File: src/rtl/mem_stage_ctrl_if.sv
// mem_stage_ctrl_if: data-memory request/acknowledge bus between the M stage
// and the data memory.
//   req    master->slave  request pending (held until ack)
//   we     master->slave  1 = write, 0 = read
//   addr   master->slave  word-aligned byte address
//   wdata  master->slave  store data
//   rdata  slave->master  load data, valid with ack
//   ack    slave->master  one-cycle completion pulse
interface mem_stage_ctrl_if #(
  parameter int DATA_W = 32
);
  logic              req;
  logic              we;
  logic [DATA_W-1:0] addr;
  logic [DATA_W-1:0] wdata;
  logic [DATA_W-1:0] rdata;
  logic              ack;

  modport master (output req, we, addr, wdata, input rdata, ack);
  modport slave  (input req, we, addr, wdata, output rdata, ack);
endinterface

File: src/rtl/mem_stage_ctrl.sv
// mem_stage_ctrl: memory (M) stage of the 5-stage pipeline.
// Takes the EX/MEM register outputs, runs a variable-latency data-memory
// access over the dmem bus, stalls upstream while it is outstanding, loads
// the MEM/WB register and supplies the M-stage forwarding value.
//
// Ports:
//   clk, reset           clock; synchronous active-high reset
//   *_m inputs           EX/MEM control and data
//   dmem                 memory bus (master side), outputs registered
//   stall_m              freezes PC, IF/ID, ID/EX, EX/MEM
//   fwd_data_m           forwarding value to execute stage (combinational)
//   *_w outputs          MEM/WB register
//   mem_err              sticky access-timeout flag
//
// Build option: define MEM_TIMEOUT_EN to abort a BUSY access after
// TIMEOUT_CYCLES cycles without ack; otherwise BUSY waits indefinitely and
// mem_err is tied 0.
//
// state | meaning
// IDLE  | no access outstanding; non-memory ops pass through in one cycle
// BUSY  | request on the bus, waiting for ack
// DONE  | data captured, pipeline released, MEM/WB loads
module mem_stage_ctrl #(
  parameter int DATA_W         = 32,
  parameter int REG_W          = 5,
  parameter int PC_W           = 5,
  parameter int TIMEOUT_CYCLES = 16
) (
  input  logic                  clk,
  input  logic                  reset,
  input  logic                  mem_read_m,
  input  logic                  mem_write_m,
  input  logic                  mem_to_reg_m,
  input  logic                  reg_write_m,
  input  logic                  jal_m,
  input  logic [DATA_W-1:0]     alu_result_m,
  input  logic [DATA_W-1:0]     write_data_m,
  input  logic [REG_W-1:0]      reg_dst_m,
  input  logic [PC_W-1:0]       pc_m,
  mem_stage_ctrl_if.master      dmem,
  output logic                  stall_m,
  output logic [DATA_W-1:0]     fwd_data_m,
  output logic                  reg_write_w,
  output logic                  mem_to_reg_w,
  output logic                  jal_w,
  output logic [DATA_W-1:0]     read_data_w,
  output logic [DATA_W-1:0]     alu_result_w,
  output logic [REG_W-1:0]      reg_dst_w,
  output logic [PC_W-1:0]       pc_w,
  output logic                  mem_err
);

  typedef enum logic [1:0] {S_IDLE, S_BUSY, S_DONE} state_e;

  state_e            state_q, state_d;
  logic              req_q, req_d;
  logic              we_q, we_d;
  logic [DATA_W-1:0] addr_q, addr_d;
  logic [DATA_W-1:0] wdata_q, wdata_d;
  logic [DATA_W-1:0] rdata_buf_q, rdata_buf_d;
  logic              reg_write_w_q, reg_write_w_d;
  logic              mem_to_reg_w_q, mem_to_reg_w_d;
  logic              jal_w_q, jal_w_d;
  logic [DATA_W-1:0] read_data_w_q, read_data_w_d;
  logic [DATA_W-1:0] alu_result_w_q, alu_result_w_d;
  logic [REG_W-1:0]  reg_dst_w_q, reg_dst_w_d;
  logic [PC_W-1:0]   pc_w_q, pc_w_d;
  logic              stall_int;
  logic              mem_op;
  logic              ack_hit;
  logic              timeout_hit;

  assign mem_op  = mem_read_m | mem_write_m;
  // Ack only counts while waiting, so a stretched or stray ack is harmless.
  assign ack_hit = (state_q == S_BUSY) && dmem.ack;

`ifdef MEM_TIMEOUT_EN
  localparam logic [7:0] TO_LAST = 8'(TIMEOUT_CYCLES - 1);
  logic [7:0] wait_cnt_q, wait_cnt_d;
  logic       mem_err_q, mem_err_d;
  // Ack in the same cycle as the timeout takes priority.
  assign timeout_hit = (state_q == S_BUSY) && !dmem.ack && (wait_cnt_q == TO_LAST);
  assign mem_err     = mem_err_q;
`else
  assign timeout_hit = 1'b0;
  assign mem_err     = 1'b0;
`endif

  always_ff @(posedge clk) begin
    if (reset) begin
      state_q        <= S_IDLE;
      req_q          <= 1'b0;
      we_q           <= 1'b0;
      addr_q         <= '0;
      wdata_q        <= '0;
      rdata_buf_q    <= '0;
      reg_write_w_q  <= 1'b0;
      mem_to_reg_w_q <= 1'b0;
      jal_w_q        <= 1'b0;
      read_data_w_q  <= '0;
      alu_result_w_q <= '0;
      reg_dst_w_q    <= '0;
      pc_w_q         <= '0;
`ifdef MEM_TIMEOUT_EN
      wait_cnt_q     <= '0;
      mem_err_q      <= 1'b0;
`endif
    end else begin
      state_q        <= state_d;
      req_q          <= req_d;
      we_q           <= we_d;
      addr_q         <= addr_d;
      wdata_q        <= wdata_d;
      rdata_buf_q    <= rdata_buf_d;
      reg_write_w_q  <= reg_write_w_d;
      mem_to_reg_w_q <= mem_to_reg_w_d;
      jal_w_q        <= jal_w_d;
      read_data_w_q  <= read_data_w_d;
      alu_result_w_q <= alu_result_w_d;
      reg_dst_w_q    <= reg_dst_w_d;
      pc_w_q         <= pc_w_d;
`ifdef MEM_TIMEOUT_EN
      wait_cnt_q     <= wait_cnt_d;
      mem_err_q      <= mem_err_d;
`endif
    end
  end

  always_comb begin
    state_d = state_q;
    case (state_q)
      S_IDLE:  if (mem_op) state_d = S_BUSY;
      S_BUSY:  if (ack_hit || timeout_hit) state_d = S_DONE;
      S_DONE:  state_d = S_IDLE;
      default: state_d = S_IDLE;
    endcase
  end

  always_comb begin
    stall_int   = 1'b0;
    req_d       = req_q;
    we_d        = we_q;
    addr_d      = addr_q;
    wdata_d     = wdata_q;
    rdata_buf_d = rdata_buf_q;
`ifdef MEM_TIMEOUT_EN
    wait_cnt_d  = wait_cnt_q;
    mem_err_d   = mem_err_q;
`endif
    case (state_q)
      S_IDLE: begin
        if (mem_op) begin
          stall_int = 1'b1;
          req_d     = 1'b1;
          we_d      = mem_write_m;
          addr_d    = {alu_result_m[DATA_W-1:2], 2'b00};
          wdata_d   = write_data_m;
`ifdef MEM_TIMEOUT_EN
          wait_cnt_d = '0;
`endif
        end
      end
      S_BUSY: begin
        stall_int = 1'b1;
        if (ack_hit) begin
          req_d       = 1'b0;
          // Stores write back zero rather than whatever the bus returned.
          rdata_buf_d = we_q ? '0 : dmem.rdata;
        end else if (timeout_hit) begin
          req_d       = 1'b0;
          rdata_buf_d = DATA_W'(32'hDEADBEEF);
`ifdef MEM_TIMEOUT_EN
          mem_err_d   = 1'b1;
`endif
        end else begin
`ifdef MEM_TIMEOUT_EN
          wait_cnt_d = wait_cnt_q + 8'd1;
`endif
        end
      end
      default: ;
    endcase

    // Bubble into MEM/WB while stalled; data fields simply hold.
    reg_write_w_d  = 1'b0;
    mem_to_reg_w_d = 1'b0;
    jal_w_d        = 1'b0;
    read_data_w_d  = read_data_w_q;
    alu_result_w_d = alu_result_w_q;
    reg_dst_w_d    = reg_dst_w_q;
    pc_w_d         = pc_w_q;
    if (!stall_int) begin
      reg_write_w_d  = reg_write_m;
      mem_to_reg_w_d = mem_to_reg_m;
      jal_w_d        = jal_m;
      read_data_w_d  = (state_q == S_DONE) ? rdata_buf_q : '0;
      alu_result_w_d = alu_result_m;
      reg_dst_w_d    = reg_dst_m;
      pc_w_d         = pc_m;
    end
  end

  assign stall_m    = stall_int & ~reset;
  assign fwd_data_m = jal_m ? {{(DATA_W-PC_W){1'b0}}, pc_m} : alu_result_m;

  assign dmem.req     = req_q;
  assign dmem.we      = we_q;
  assign dmem.addr    = addr_q;
  assign dmem.wdata   = wdata_q;
  assign reg_write_w  = reg_write_w_q;
  assign mem_to_reg_w = mem_to_reg_w_q;
  assign jal_w        = jal_w_q;
  assign read_data_w  = read_data_w_q;
  assign alu_result_w = alu_result_w_q;
  assign reg_dst_w    = reg_dst_w_q;
  assign pc_w         = pc_w_q;

endmodule

File: src/flat_wrapper.sv
// flat-port wrapper written by rule: the top's interface ports become plain ports
module mem_stage_ctrl_flat 
#(
  parameter int DATA_W         = 32,
  parameter int REG_W          = 5,
  parameter int PC_W           = 5,
  parameter int TIMEOUT_CYCLES = 16
)
  (clk, reset, mem_read_m, mem_write_m, mem_to_reg_m, reg_write_m, jal_m, alu_result_m, write_data_m, reg_dst_m, pc_m, stall_m, fwd_data_m, reg_write_w, mem_to_reg_w, jal_w, read_data_w, alu_result_w, reg_dst_w, pc_w, mem_err, dmem_req, dmem_we, dmem_addr, dmem_wdata, dmem_rdata, dmem_ack);
  mem_stage_ctrl_if #(.DATA_W(DATA_W)) dmem_i ();
  input  logic clk;
  input  logic reset;
  input  logic mem_read_m;
  input  logic mem_write_m;
  input  logic mem_to_reg_m;
  input  logic reg_write_m;
  input  logic jal_m;
  input  logic [DATA_W-1:0] alu_result_m;
  input  logic [DATA_W-1:0] write_data_m;
  input  logic [REG_W-1:0] reg_dst_m;
  input  logic [PC_W-1:0] pc_m;
  output logic stall_m;
  output logic [DATA_W-1:0] fwd_data_m;
  output logic reg_write_w;
  output logic mem_to_reg_w;
  output logic jal_w;
  output logic [DATA_W-1:0] read_data_w;
  output logic [DATA_W-1:0] alu_result_w;
  output logic [REG_W-1:0] reg_dst_w;
  output logic [PC_W-1:0] pc_w;
  output logic mem_err;
  output wire logic [$bits(dmem_i.req)-1:0] dmem_req;
  output wire logic [$bits(dmem_i.we)-1:0] dmem_we;
  output wire logic [$bits(dmem_i.addr)-1:0] dmem_addr;
  output wire logic [$bits(dmem_i.wdata)-1:0] dmem_wdata;
  input wire logic [$bits(dmem_i.rdata)-1:0] dmem_rdata;
  input wire logic [$bits(dmem_i.ack)-1:0] dmem_ack;
  assign dmem_req = dmem_i.req;
  assign dmem_we = dmem_i.we;
  assign dmem_addr = dmem_i.addr;
  assign dmem_wdata = dmem_i.wdata;
  assign dmem_i.rdata = dmem_rdata;
  assign dmem_i.ack = dmem_ack;
  mem_stage_ctrl #(.DATA_W(DATA_W), .REG_W(REG_W), .PC_W(PC_W), .TIMEOUT_CYCLES(TIMEOUT_CYCLES)) u_core (.clk(clk), .reset(reset), .mem_read_m(mem_read_m), .mem_write_m(mem_write_m), .mem_to_reg_m(mem_to_reg_m), .reg_write_m(reg_write_m), .jal_m(jal_m), .alu_result_m(alu_result_m), .write_data_m(write_data_m), .reg_dst_m(reg_dst_m), .pc_m(pc_m), .dmem(dmem_i), .stall_m(stall_m), .fwd_data_m(fwd_data_m), .reg_write_w(reg_write_w), .mem_to_reg_w(mem_to_reg_w), .jal_w(jal_w), .read_data_w(read_data_w), .alu_result_w(alu_result_w), .reg_dst_w(reg_dst_w), .pc_w(pc_w), .mem_err(mem_err));
endmodule
File: config.mk
export PLATFORM = asap7
export DESIGN_NAME = mem_stage_ctrl_flat
export DESIGN_NICKNAME = d
export VERILOG_FILES = /design/src/rtl/mem_stage_ctrl_if.sv /design/src/rtl/mem_stage_ctrl.sv /design/src/flat_wrapper.sv
export SDC_FILE = /design/constraint.sdc
export NUM_CORES = 1
export LEC_CHECK = 0
export BUFFER_PORTS_ARGS = -buffer_cell BUFx2_ASAP7_75t_R
export CORE_MARGIN = 1
export CORE_UTILIZATION = 45
export CORNER = WC
export CTS_CLUSTER_SIZE = 16
export DETAILED_ROUTE_END_ITERATION = 10
export PLACE_DENSITY = 0.77
export SETUP_SLACK_MARGIN = 40.0
export SLEW_MARGIN = 20
export SYNTH_ARGS = -nofsm -noshare
export SYNTH_HDL_FRONTEND = slang
export SYNTH_SLANG_ARGS = --single-unit
File: constraint.sdc
# times in ps, capacitances in fF
create_clock -name clk -period 380 [get_ports clk]
set_input_delay 114 -clock clk [delete_from_list [all_inputs] [get_ports clk]]
set_output_delay 114 -clock clk [all_outputs]
set_load 5 [all_outputs]
==> results.cfg, run 1 <==
[clocking]
numClockSinks = 175
cts.clk_slew.worst_paths_ps = 30
clock_path_buffers = 2
h-tree-depth = 4
cts_tree = done
cts_root_buf = BUFx4
clk_latency_ps = 127
cts-buffers-inserted = 17

[die]
die_w_um = 18.1
initial_core_util_pct = 45.6
rows = 59
chipHeight_um = 18.1
io-pin-count = 291
core_um2 = 255
die_area_um2 = 327

[power_and_ir_drop]
p_int_w = 0.000819
p_switching_w = 0.000362
power_density_nw_per_um2 = 7380
finalPower_w = 0.00118
swShare_pct = 30.6
p_leak_nw = 2370
combinationalPowerShare_pct = 26.7
seqPwrFrac_pct = 40.5
vdd_drop_max_mv = 3.79
clock_power_share_pct = 32.8

[cells_and_area]
area.growth.synth_to_final_pct = 37.7
antenna_cells = 0
layout.area.seq_um2 = 51.1
fillCellCount = 1108
final_net_count = 1313
drive_gt1_share_pct = 62.8
multi_input_area_um2 = 44.7

[detailed_routing]
drt_iter0_drc = 130
vias = 9071
wl_m4_um = 369
wirelength_m2_um = 1020
wl_per_cell_um = 2.31
ant_nets = 0
remaining_drc_errors = 0
vias_per_cell = 6.82
routed-wl-m3_um = 1480
dr.pass1.iters = 4
wirelength_um = 3080

[placement]
pre_cts_slack_ps = -19.0
hpwl_um = 1880
gp_congestion = 0.545
numPortBuffers = 287

[min_path]
hold_class = primary input to flip-flop

[timing]
setup_slack_ps = -82.9
rsz0062_at_grt = yes
tightest_slew_ps = 162
fin_tns_setup_ps = -2317
setup_violations = 114
post-route-min-period_ps = 463
hold_viol_final = 0
min_period_over_period_pct = 122
maxSlewHeadroom_pct = 49.4
fin_skew_ps = 10.1
clock.fmax_mhz = 2160
drv_slew = 0

[worst_setup_path]
critPathArrivalTime_ps = 349
cp_slowest_cell = DFFHQNx2
crit_fanout = 2
start_kind = flip-flop
crit_type = flip-flop to output port
end_kind = output port
cpPeakStageDelay_ps = 101
crit_required_ps = 266
crit_chain = BUFx6f, AO211x2, INVx5, BUFx12f

[synthesis]
synthCells = 834
yosysTopAreaCell = DFFHQNx1
synth_commonest_cells = INVx1 (176), DFFHQNx1 (175), BUFx6f (74)
ys_seq_area_share_pct = 43.8
syn_area_per_cell_um2 = 0.140
synthTopCellsByArea = DFFHQNx1 (44%), BUFx6f (9.3%), INVx1 (6.6%)
synth-async-reset-ratio_pct = 0
synthDistinctLibCells = 28
synthFlopType = DFFHQNx1
synth_top_area_share_pct = 43.8
netlist_area_um2 = 116
ys_warn_count = 1
synth.most_common_cell = INVx1
ys_ff_latch = 175

[grt]
grt_pass1_vias = 8223
grt_max_degree = 54
grt.overflow.total = 0
grt_pass1_wl_um = 4270
track_usage_pct = 10.3

[status]
outcome = finished with violations
violations = setup timing

[job]
max_cap_violations = 0
power groups by stage:
stage / Combinational (W) / Sequential [W] / Clock [W]
floorplan: 0.000226 / 0.000493 / 0
global placement: 0.000239 / 0.000494 / 0
detailed placement: 0.000240 / 0.000494 / 0
CTS: 0.000289 / 0.000479 / 0.000391
global route: 0.000326 / 0.000480 / 0.000406
finish: 0.000316 / 0.000479 / 0.000389
cells in the final DEF (no fill, tap or decap), types with 4 or more instances in the layout:
cell type	synthesis	layout
BUFx2	50	234
BUFx6f	74	65
OA211x2	63	63
AND2x4	0	31
OA21x2	34	34
BUFx10	0	17
OAI22x1	32	32
CKINVDCx8	0	5
OA31x2	33	33
AO21x1	6	5
AND5x1	32	29
INVx1	176	169
AO22x1	36	36
AO22x2	6	6
OR2x2	62	62
BUFx12f	1	19
BUFx3	4	149
INVx5	0	4
AND2x2	36	5
DFFHQNx1	175	173
INVx2	0	5
flip-flops by register name (all words and copies together) (netlist names):
signal and count:
u_core.rdata_buf_q 32, u_core.state_q 2, u_core.dmem.wdata 32, u_core.reg_write_w 1, u_core.read_data_w 32, u_core.dmem.addr 30, u_core.jal_w 1, u_core.mem_to_reg_w 1
u_core.alu_result_w 32, u_core.reg_dst_w 5, u_core.dmem.req 1, u_core.dmem.we 1, u_core.pc_w 5
worst paths after layout:
kind	start	cells past startpoint	end	slack, ps
hold reg to reg	u_core.rdata_buf_q[21]	1	u_core.read_data_w[21]	69
setup reg to reg	u_core.state_q[0]	7	u_core.dmem.wdata[5]	-41
setup / recovery	u_core.state_q[0]	4	stall_m	-83
hold / removal	reg_write_m	2	u_core.reg_write_w	15
cell families (layout without fill, tap and decap cells):
kind of cell / count (synthesis) / after routing / share of synthesized area [%]
buf+inv: 309 / 685 / 19.8
compound gates: 213 / 213 / 25.3
flops: 175 / 175 / 43.8
simple gates: 136 / 136 / 11.0
other cells: 1 / 3 / 0.0376
layout make-up:
class / count / share of cell area [%]
flip-flops and latches: 175 / 31.8
repair buffers: 474 / 28.3
multi-input cells: 349 / 27.9
inverters: 179 / 5.16
clock buffers: 18 / 2.37
clock inverters: 14 / 2.20
well taps: 118 / 2.15
tie cells: 3 / 0.0818
routing by layer:
layer	global-route usage [%]	vias to the layer above	share of wire, %
M1	-	3415	-
M2	22.4	4727	33
M3	20.8	712	48
M4	3.24	213	12
M5	3.84	2	6.8
M6	0	2	0
M7	0	-	0
per-stage QoR:
step | util (%) | hold slack (ps) | instances | cell area [um2]
floorplan | - | 74.4 | 836 | 118
global placement | 50.8 | 76.2 | 1145 | 130
detailed placement | 50.8 | 76.9 | 1145 | 130
CTS | 59.6 | 12.9 | 1267 | 152
global route | 62.8 | 6.96 | 1330 | 160
finish | 62.8 | 15.5 | 1330 | 160
critical path: cells and delay by family (launching register included):
family                 cells  cell delay (ps)
buffers and inverters      3               75
flip-flops                 1              101
AO/OA/AOI/OAI              1               45
timing repair:
action,CTS,global route
pin swaps,4,7
endpoints found under the setup margin,332,347
hold endpoints to repair,0,0
resized for setup,333,53
setup buffers,77,57
cloned,13,6
hold buffers,0,0
Note: power is estimated with default switching activity, not from simulation.
==> run 2: changes to the inputs <==
--- a/config.mk
+++ b/config.mk
@@ -5,6 +5,8 @@
 export SDC_FILE = /design/constraint.sdc
 export NUM_CORES = 1
 export LEC_CHECK = 0
+export ABC_AREA = 1
+export ABC_CLOCK_PERIOD_IN_PS = 380
 export BUFFER_PORTS_ARGS = -buffer_cell BUFx2_ASAP7_75t_R
 export CORE_MARGIN = 1
 export CORE_UTILIZATION = 45
==> run 2 against run 1 <==
  * The flow still finishes with violations (setup timing)
  * Via count up 7.2%
  * Sequential cell count unchanged
  * Non-clock buffer count up 74
  * Final area up 11%
  * Final cell count up 21%
  * Maximum frequency up 3.8%
  * Count of clock-buffer cells in the layout up 5
  * Clock skew down 0.93 ps
  * Sequential power down 0.8%
  * Power up 2.3%
  * Synthesized cell count up 17%
  * Register-to-register slack better by 28 ps
==> results.cfg, run 2 <==
[timing]
clock.fmax_mhz = 2240
setup_slack_ps = -66.1
min_period_over_period_pct = 117
post-route-min-period_ps = 446
tightest_slew_ps = 256
drv_slew = 0
fin_skew_ps = 9.13
hold_viol_final = 0
maxSlewHeadroom_pct = 20.1
rsz0062_at_grt = yes
setup_violations = 36
fin_tns_setup_ps = -175

[worst_setup_path]
end_kind = output port
cpPeakStageDelay_ps = 88
crit_chain = INVx2, AOI21x1, NAND2x2, INVx5, BUFx6f
ff2ff_path_depth = 9
cp.depth = 5
r2r_end = u_core.dmem.wdata[5]
reg2reg_from = u_core.state_q[1]
start_kind = flip-flop
path_buf_inv = 3
crit_type = flip-flop to output port
reg2reg_slack_ps = -12
cpLargestDelayFamily = flip-flops
crit_required_ps = 266
cp_slowest_cell = DFFHQNx1
crit_fanout = 2
critPathArrivalTime_ps = 332

[grt]
grt.overflow.total = 0
grt_pass1_vias = 8968
grt_max_degree = 77
grt_pass1_wl_um = 4390
track_usage_pct = 10.4

[clocking]
cts-buffers-inserted = 17
cts_root_buf = BUFx4
numClockSinks = 175
h-tree-depth = 4
clock_path_buffers = 2
cts.clk_slew.worst_paths_ps = 27
cts_tree = done
clk_latency_ps = 125
postCtsHoldBufs = 0

[cells_and_area]
drive_gt1_share_pct = 45.2
final_net_count = 1598
final_cell_mix = BUFx2 (320), NAND2x1 (198), DFFHQNx1 (174)
final_common_cell = BUFx2
layout.area.seq_um2 = 51.0
antenna_cells = 0
fin_util_pct = 69.2
multi_input_area_um2 = 56.9
area.growth.synth_to_final_pct = 50.9
fillCellCount = 1157

[status]
violations = setup timing
outcome = finished with violations

[min_path]
hp-start = dmem_ack
min_to = u_core.state_q[0]
worstHoldPathCells = 2
hold_class = primary input to flip-flop

[placement]
gp_congestion = 0.537
pre_cts_slack_ps = -25.2
numPortBuffers = 287
hpwl_um = 1940

[synthesis]
synthTopCellsByArea = DFFHQNx1 (43%), NAND2x1 (16%), NOR2x1 (8.7%)
synth_top_area_share_pct = 43.4
synthCells = 976
synthDistinctLibCells = 19
netlist_area_um2 = 118
synth-async-reset-ratio_pct = 0
synth_commonest_cells = NAND2x1 (221), DFFHQNx1 (175), INVx1 (175)
yosysTopAreaCell = DFFHQNx1
syn_area_per_cell_um2 = 0.120
synthFlopType = DFFHQNx1
synth.most_common_cell = NAND2x1
ys_ff_latch = 175
ys_warn_count = 1
ys_seq_area_share_pct = 43.4

[detailed_routing]
wl_per_cell_um = 1.87
vias = 9723
drt_iter0_drc = 132
wirelength_m2_um = 1040
ant_nets = 0
vias_per_cell = 6.02
wirelength_um = 3030
remaining_drc_errors = 0
routed-wl-m3_um = 1470
dr.pass1.iters = 3
wl_m4_um = 360

[die]
rows = 59
die_area_um2 = 330
io-pin-count = 291
initial_core_util_pct = 45.8
die_w_um = 18.2
chipHeight_um = 18.2
core_um2 = 256

[job]
max_cap_violations = 0

[power_and_ir_drop]
vdd_drop_max_mv = 3.86
power_density_nw_per_um2 = 6830
p_leak_nw = 2620
## run 2: cell types whose count changed after synthesis, sizes merged, moves of 32 or more
cell and delta:
NAND2 +224, NOR2 +116, AOI21 +79, BUF -69, OAI21 +65, OA211 -63
OR2 -62, AO22 -42, OA21 -33, OA31 -33, AND5 -32, OAI22 -32
## run 2: worst max-delay path by stage
stage,start,slack [ps],to
floorplan,mem_write_m,-23,stall_m
global placement,jal_m,-23,fwd_data_m[1]
detailed placement,jal_m,-25,fwd_data_m[1]
CTS,u_core.state_q[1],-72,stall_m
global route,u_core.state_q[1],-84,stall_m
finish,u_core.state_q[1],-66,stall_m
## run 2: logic make-up (layout without fill, tap and decap cells)
kind of cell           after synthesis  after routing  share of synthesized area [%]
AOI/OAI and AO/OA                  178            178                           16.9
buffers and inverters              239            758                           10.9
DFF                                175            175                           43.4
other                                1              3                         0.0372
and+or+nand+nor                    383            383                           28.8
## run 2: metrics by stage
step | std cells | power, W | hold WS (ps) | area, um2
6_report | 1615 | 0.00121 | 11.6 | 177
5_1_grt | 1615 | 0.00124 | 4.70 | 177
4_1_cts | 1522 | 0.00118 | 7.52 | 166
3_5_place_dp | 1362 | 0.000738 | 76.4 | 143
3_3_place_gp | 1362 | 0.000737 | 76.2 | 143
2_1_floorplan | 978 | 0.000673 | 74.1 | 119
## run 2: worst register-to-register path, stage by stage (launching register included)
cell and delay (ps):
DFFHQNx1 88, BUFx2 39, BUFx3 31, NAND2x2 24, NOR2x2 30, BUFx2 38, BUFx6f 29, BUFx16f 38
NAND2x1 41, AOI21x1 20
## run 2: metal layers
layer,global-route usage [%],part of all wire (%),vias to the layer above
M1,-,-,3925
M4,3.80,12,173
M5,3.54,5.2,0
M6,0,0,0
M3,20.8,49,628
M7,0,0,-
M2,22.7,34,4997
## run 2: repair_timing
| action | in CTS | in global routing |
|---|---|---|
| setup buffers | 123 | 86 |
| setup endpoints to repair | 293 | 309 |
| pin swaps | 7 | 10 |
| gates cloned | 5 | 7 |
| resized for setup | 308 | 107 |
## run 2: cell type report
class,instances,area share [%]
flip-flops and latches,175,28.8
clock inverters,9,1.00
inverters,178,4.73
clock buffers,23,2.76
tie cells,3,0.0740
multi-input cells,561,32.1
repair buffers,548,28.6
well taps,118,1.94
## run 2: where the power goes
group / internal [W] / total, W / switching [W]
Clock: 0.000226 / 0.000401 / 0.000175
Sequential: 0.000465 / 0.000475 / 0.00000896
Combinational: 0.000146 / 0.000335 / 0.000187
Total: 0.000837 / 0.00121 / 0.000371
==> run 3: changes to the inputs <==
--- a/config.mk
+++ b/config.mk
@@ -9,11 +9,11 @@
 export ABC_CLOCK_PERIOD_IN_PS = 380
 export BUFFER_PORTS_ARGS = -buffer_cell BUFx2_ASAP7_75t_R
 export CORE_MARGIN = 1
-export CORE_UTILIZATION = 45
+export CORE_UTILIZATION = 47
 export CORNER = WC
 export CTS_CLUSTER_SIZE = 16
 export DETAILED_ROUTE_END_ITERATION = 10
-export PLACE_DENSITY = 0.77
+export PLACE_DENSITY = 0.8
 export SETUP_SLACK_MARGIN = 40.0
 export SLEW_MARGIN = 20
 export SYNTH_ARGS = -nofsm -noshare
==> run 3 against run 2 <==
  * The flow still finishes with violations (setup timing)
  * First-iteration DRC count increased by 17%
  * Combinational power decreased by 1%
  * Routed wire length increased by 3.4%
  * Clock skew increased by 0.30 ps
  * Sequential share of layout area increased by 0.16 points
  * Largest cell class unchanged
  * Largest power group unchanged
  * Highest routed layer unchanged
==> results.cfg, run 3 (synthesis results as in run 2) <==
[die]
io-pin-count = 291
chipHeight_um = 17.8
die_w_um = 17.8
core_um2 = 247
initial_core_util_pct = 47.6
die_area_um2 = 317
rows = 58

[min_path]
hold_class = primary input to flip-flop

[clocking]
cts-buffers-inserted = 17
numClockSinks = 175
cts_tree = done
clk_latency_ps = 126
h-tree-depth = 4
cts.clk_slew.worst_paths_ps = 29
clock_path_buffers = 2
cts_root_buf = BUFx4

[power_and_ir_drop]
vdd_drop_max_mv = 3.35
p_leak_nw = 2570
power_density_nw_per_um2 = 6700
finalPower_w = 0.00118

[worst_setup_path]
cp_slowest_cell = DFFHQNx1
critPathArrivalTime_ps = 332
cpPeakStageDelay_ps = 88
crit_type = flip-flop to output port
crit_fanout = 2
crit_required_ps = 266
crit_chain = INVx2, AOI21x1, NAND2x2, INVx5, BUFx12f
cpLargestDelayFamily = flip-flops
path_buf_inv = 3
end_kind = output port
start_kind = flip-flop

[cells_and_area]
drive_gt1_share_pct = 43.5
stdcell_count = 1607
antenna_cells = 0
final_common_cell = BUFx2
final_cell_mix = BUFx2 (307), NAND2x1 (209), DFFHQNx1 (174)
area.growth.synth_to_final_pct = 50.1
final_net_count = 1592
fillCellCount = 1048

[detailed_routing]
ant_nets = 0
drt_iter0_drc = 154
vias_per_cell = 6.18
routed-wl-m3_um = 1540
vias = 9937
wl_m4_um = 382
remaining_drc_errors = 0
wl_per_cell_um = 1.95
dr.pass1.iters = 3
wirelength_um = 3130
wirelength_m2_um = 1040
topRoutingLayerUsed = M5

[timing]
rsz0062_at_grt = yes
fin_skew_ps = 9.43
tightest_slew_ps = 202
min_period_over_period_pct = 117
setup_slack_ps = -66.5
post-route-min-period_ps = 446
setup_violations = 109
drv_slew = 0
maxSlewHeadroom_pct = 36.8
clock.fmax_mhz = 2240
hold_viol_final = 0

[grt]
grt_pass1_wl_um = 4560
grt.overflow.total = 0
grt_pass1_vias = 9126
grt_max_degree = 34
track_usage_pct = 11.1

[placement]
numPortBuffers = 287
gp_congestion = 0.550
hpwl_um = 1970
dp.cells = 1357

[job]
max_cap_violations = 0

[status]
violations = setup timing
outcome = finished with violations
-- run 3: area by class of cell --
class                           count  area (um2)  area share, %
Tap cell                          116        3.38           1.92
Timing Repair Buffer              542        49.7           28.2
Clock buffer                       18        3.57           2.03
Clock inverter                     14        4.04           2.29
Tie cell                            3       0.131         0.0744
Sequential cell                   175        51.0           28.9
Multi-Input combinational cell    561        56.0           31.7
Inverter                          178        8.47           4.80
-- run 3: metal layers --
layer	track usage, %	vias up
M7	0	-
M2	24.0	5088
M3	22.6	737
M1	-	3913
M4	3.81	199
M5	3.78	0
M6	0	0
-- run 3: timing repair --
item,in CTS,in global routing
hold buffers,0,0
setup buffers,131,74
pin swaps,7,8
cloned,7,6
resized for setup,288,78
setup endpoints to repair,343,313
-- run 3: path summary, 6_finish.rpt --
kind / depth (start not counted) / start / endpoint / slack (ps)
worst max-delay path: 5 / u_core.state_q[1] / stall_m / -66
worst min-delay path: 2 / dmem_ack / u_core.state_q[0] / 13
worst min register to register: 1 / u_core.read_data_w[0] / u_core.read_data_w[0] / 77
worst max register to register: 9 / u_core.state_q[0] / u_core.dmem.addr[7] / -29
-- run 3: metrics by stage --
step / hold WS [ps] / TNS, ps / setup slack, ps / area (um2) / utilization (%)
floorplan: 74.1 / -23.4 / -23.4 / 119 / -
global placement: 76.2 / -843 / -17.5 / 143 / 57.8
detailed placement: 76.6 / -1218 / -23.4 / 143 / 57.8
CTS: 9.13 / -408 / -69.5 / 167 / 67.7
global route: 5.35 / -3156 / -83.0 / 176 / 71.4
finish: 13.1 / -767 / -66.5 / 176 / 71.4
-- run 3: where the power goes --
group / internal [W] / switching [W]
Sequential: 0.000465 / 0.00000924
Combinational: 0.000142 / 0.000186
Clock: 0.000179 / 0.000198
Total: 0.000786 / 0.000393
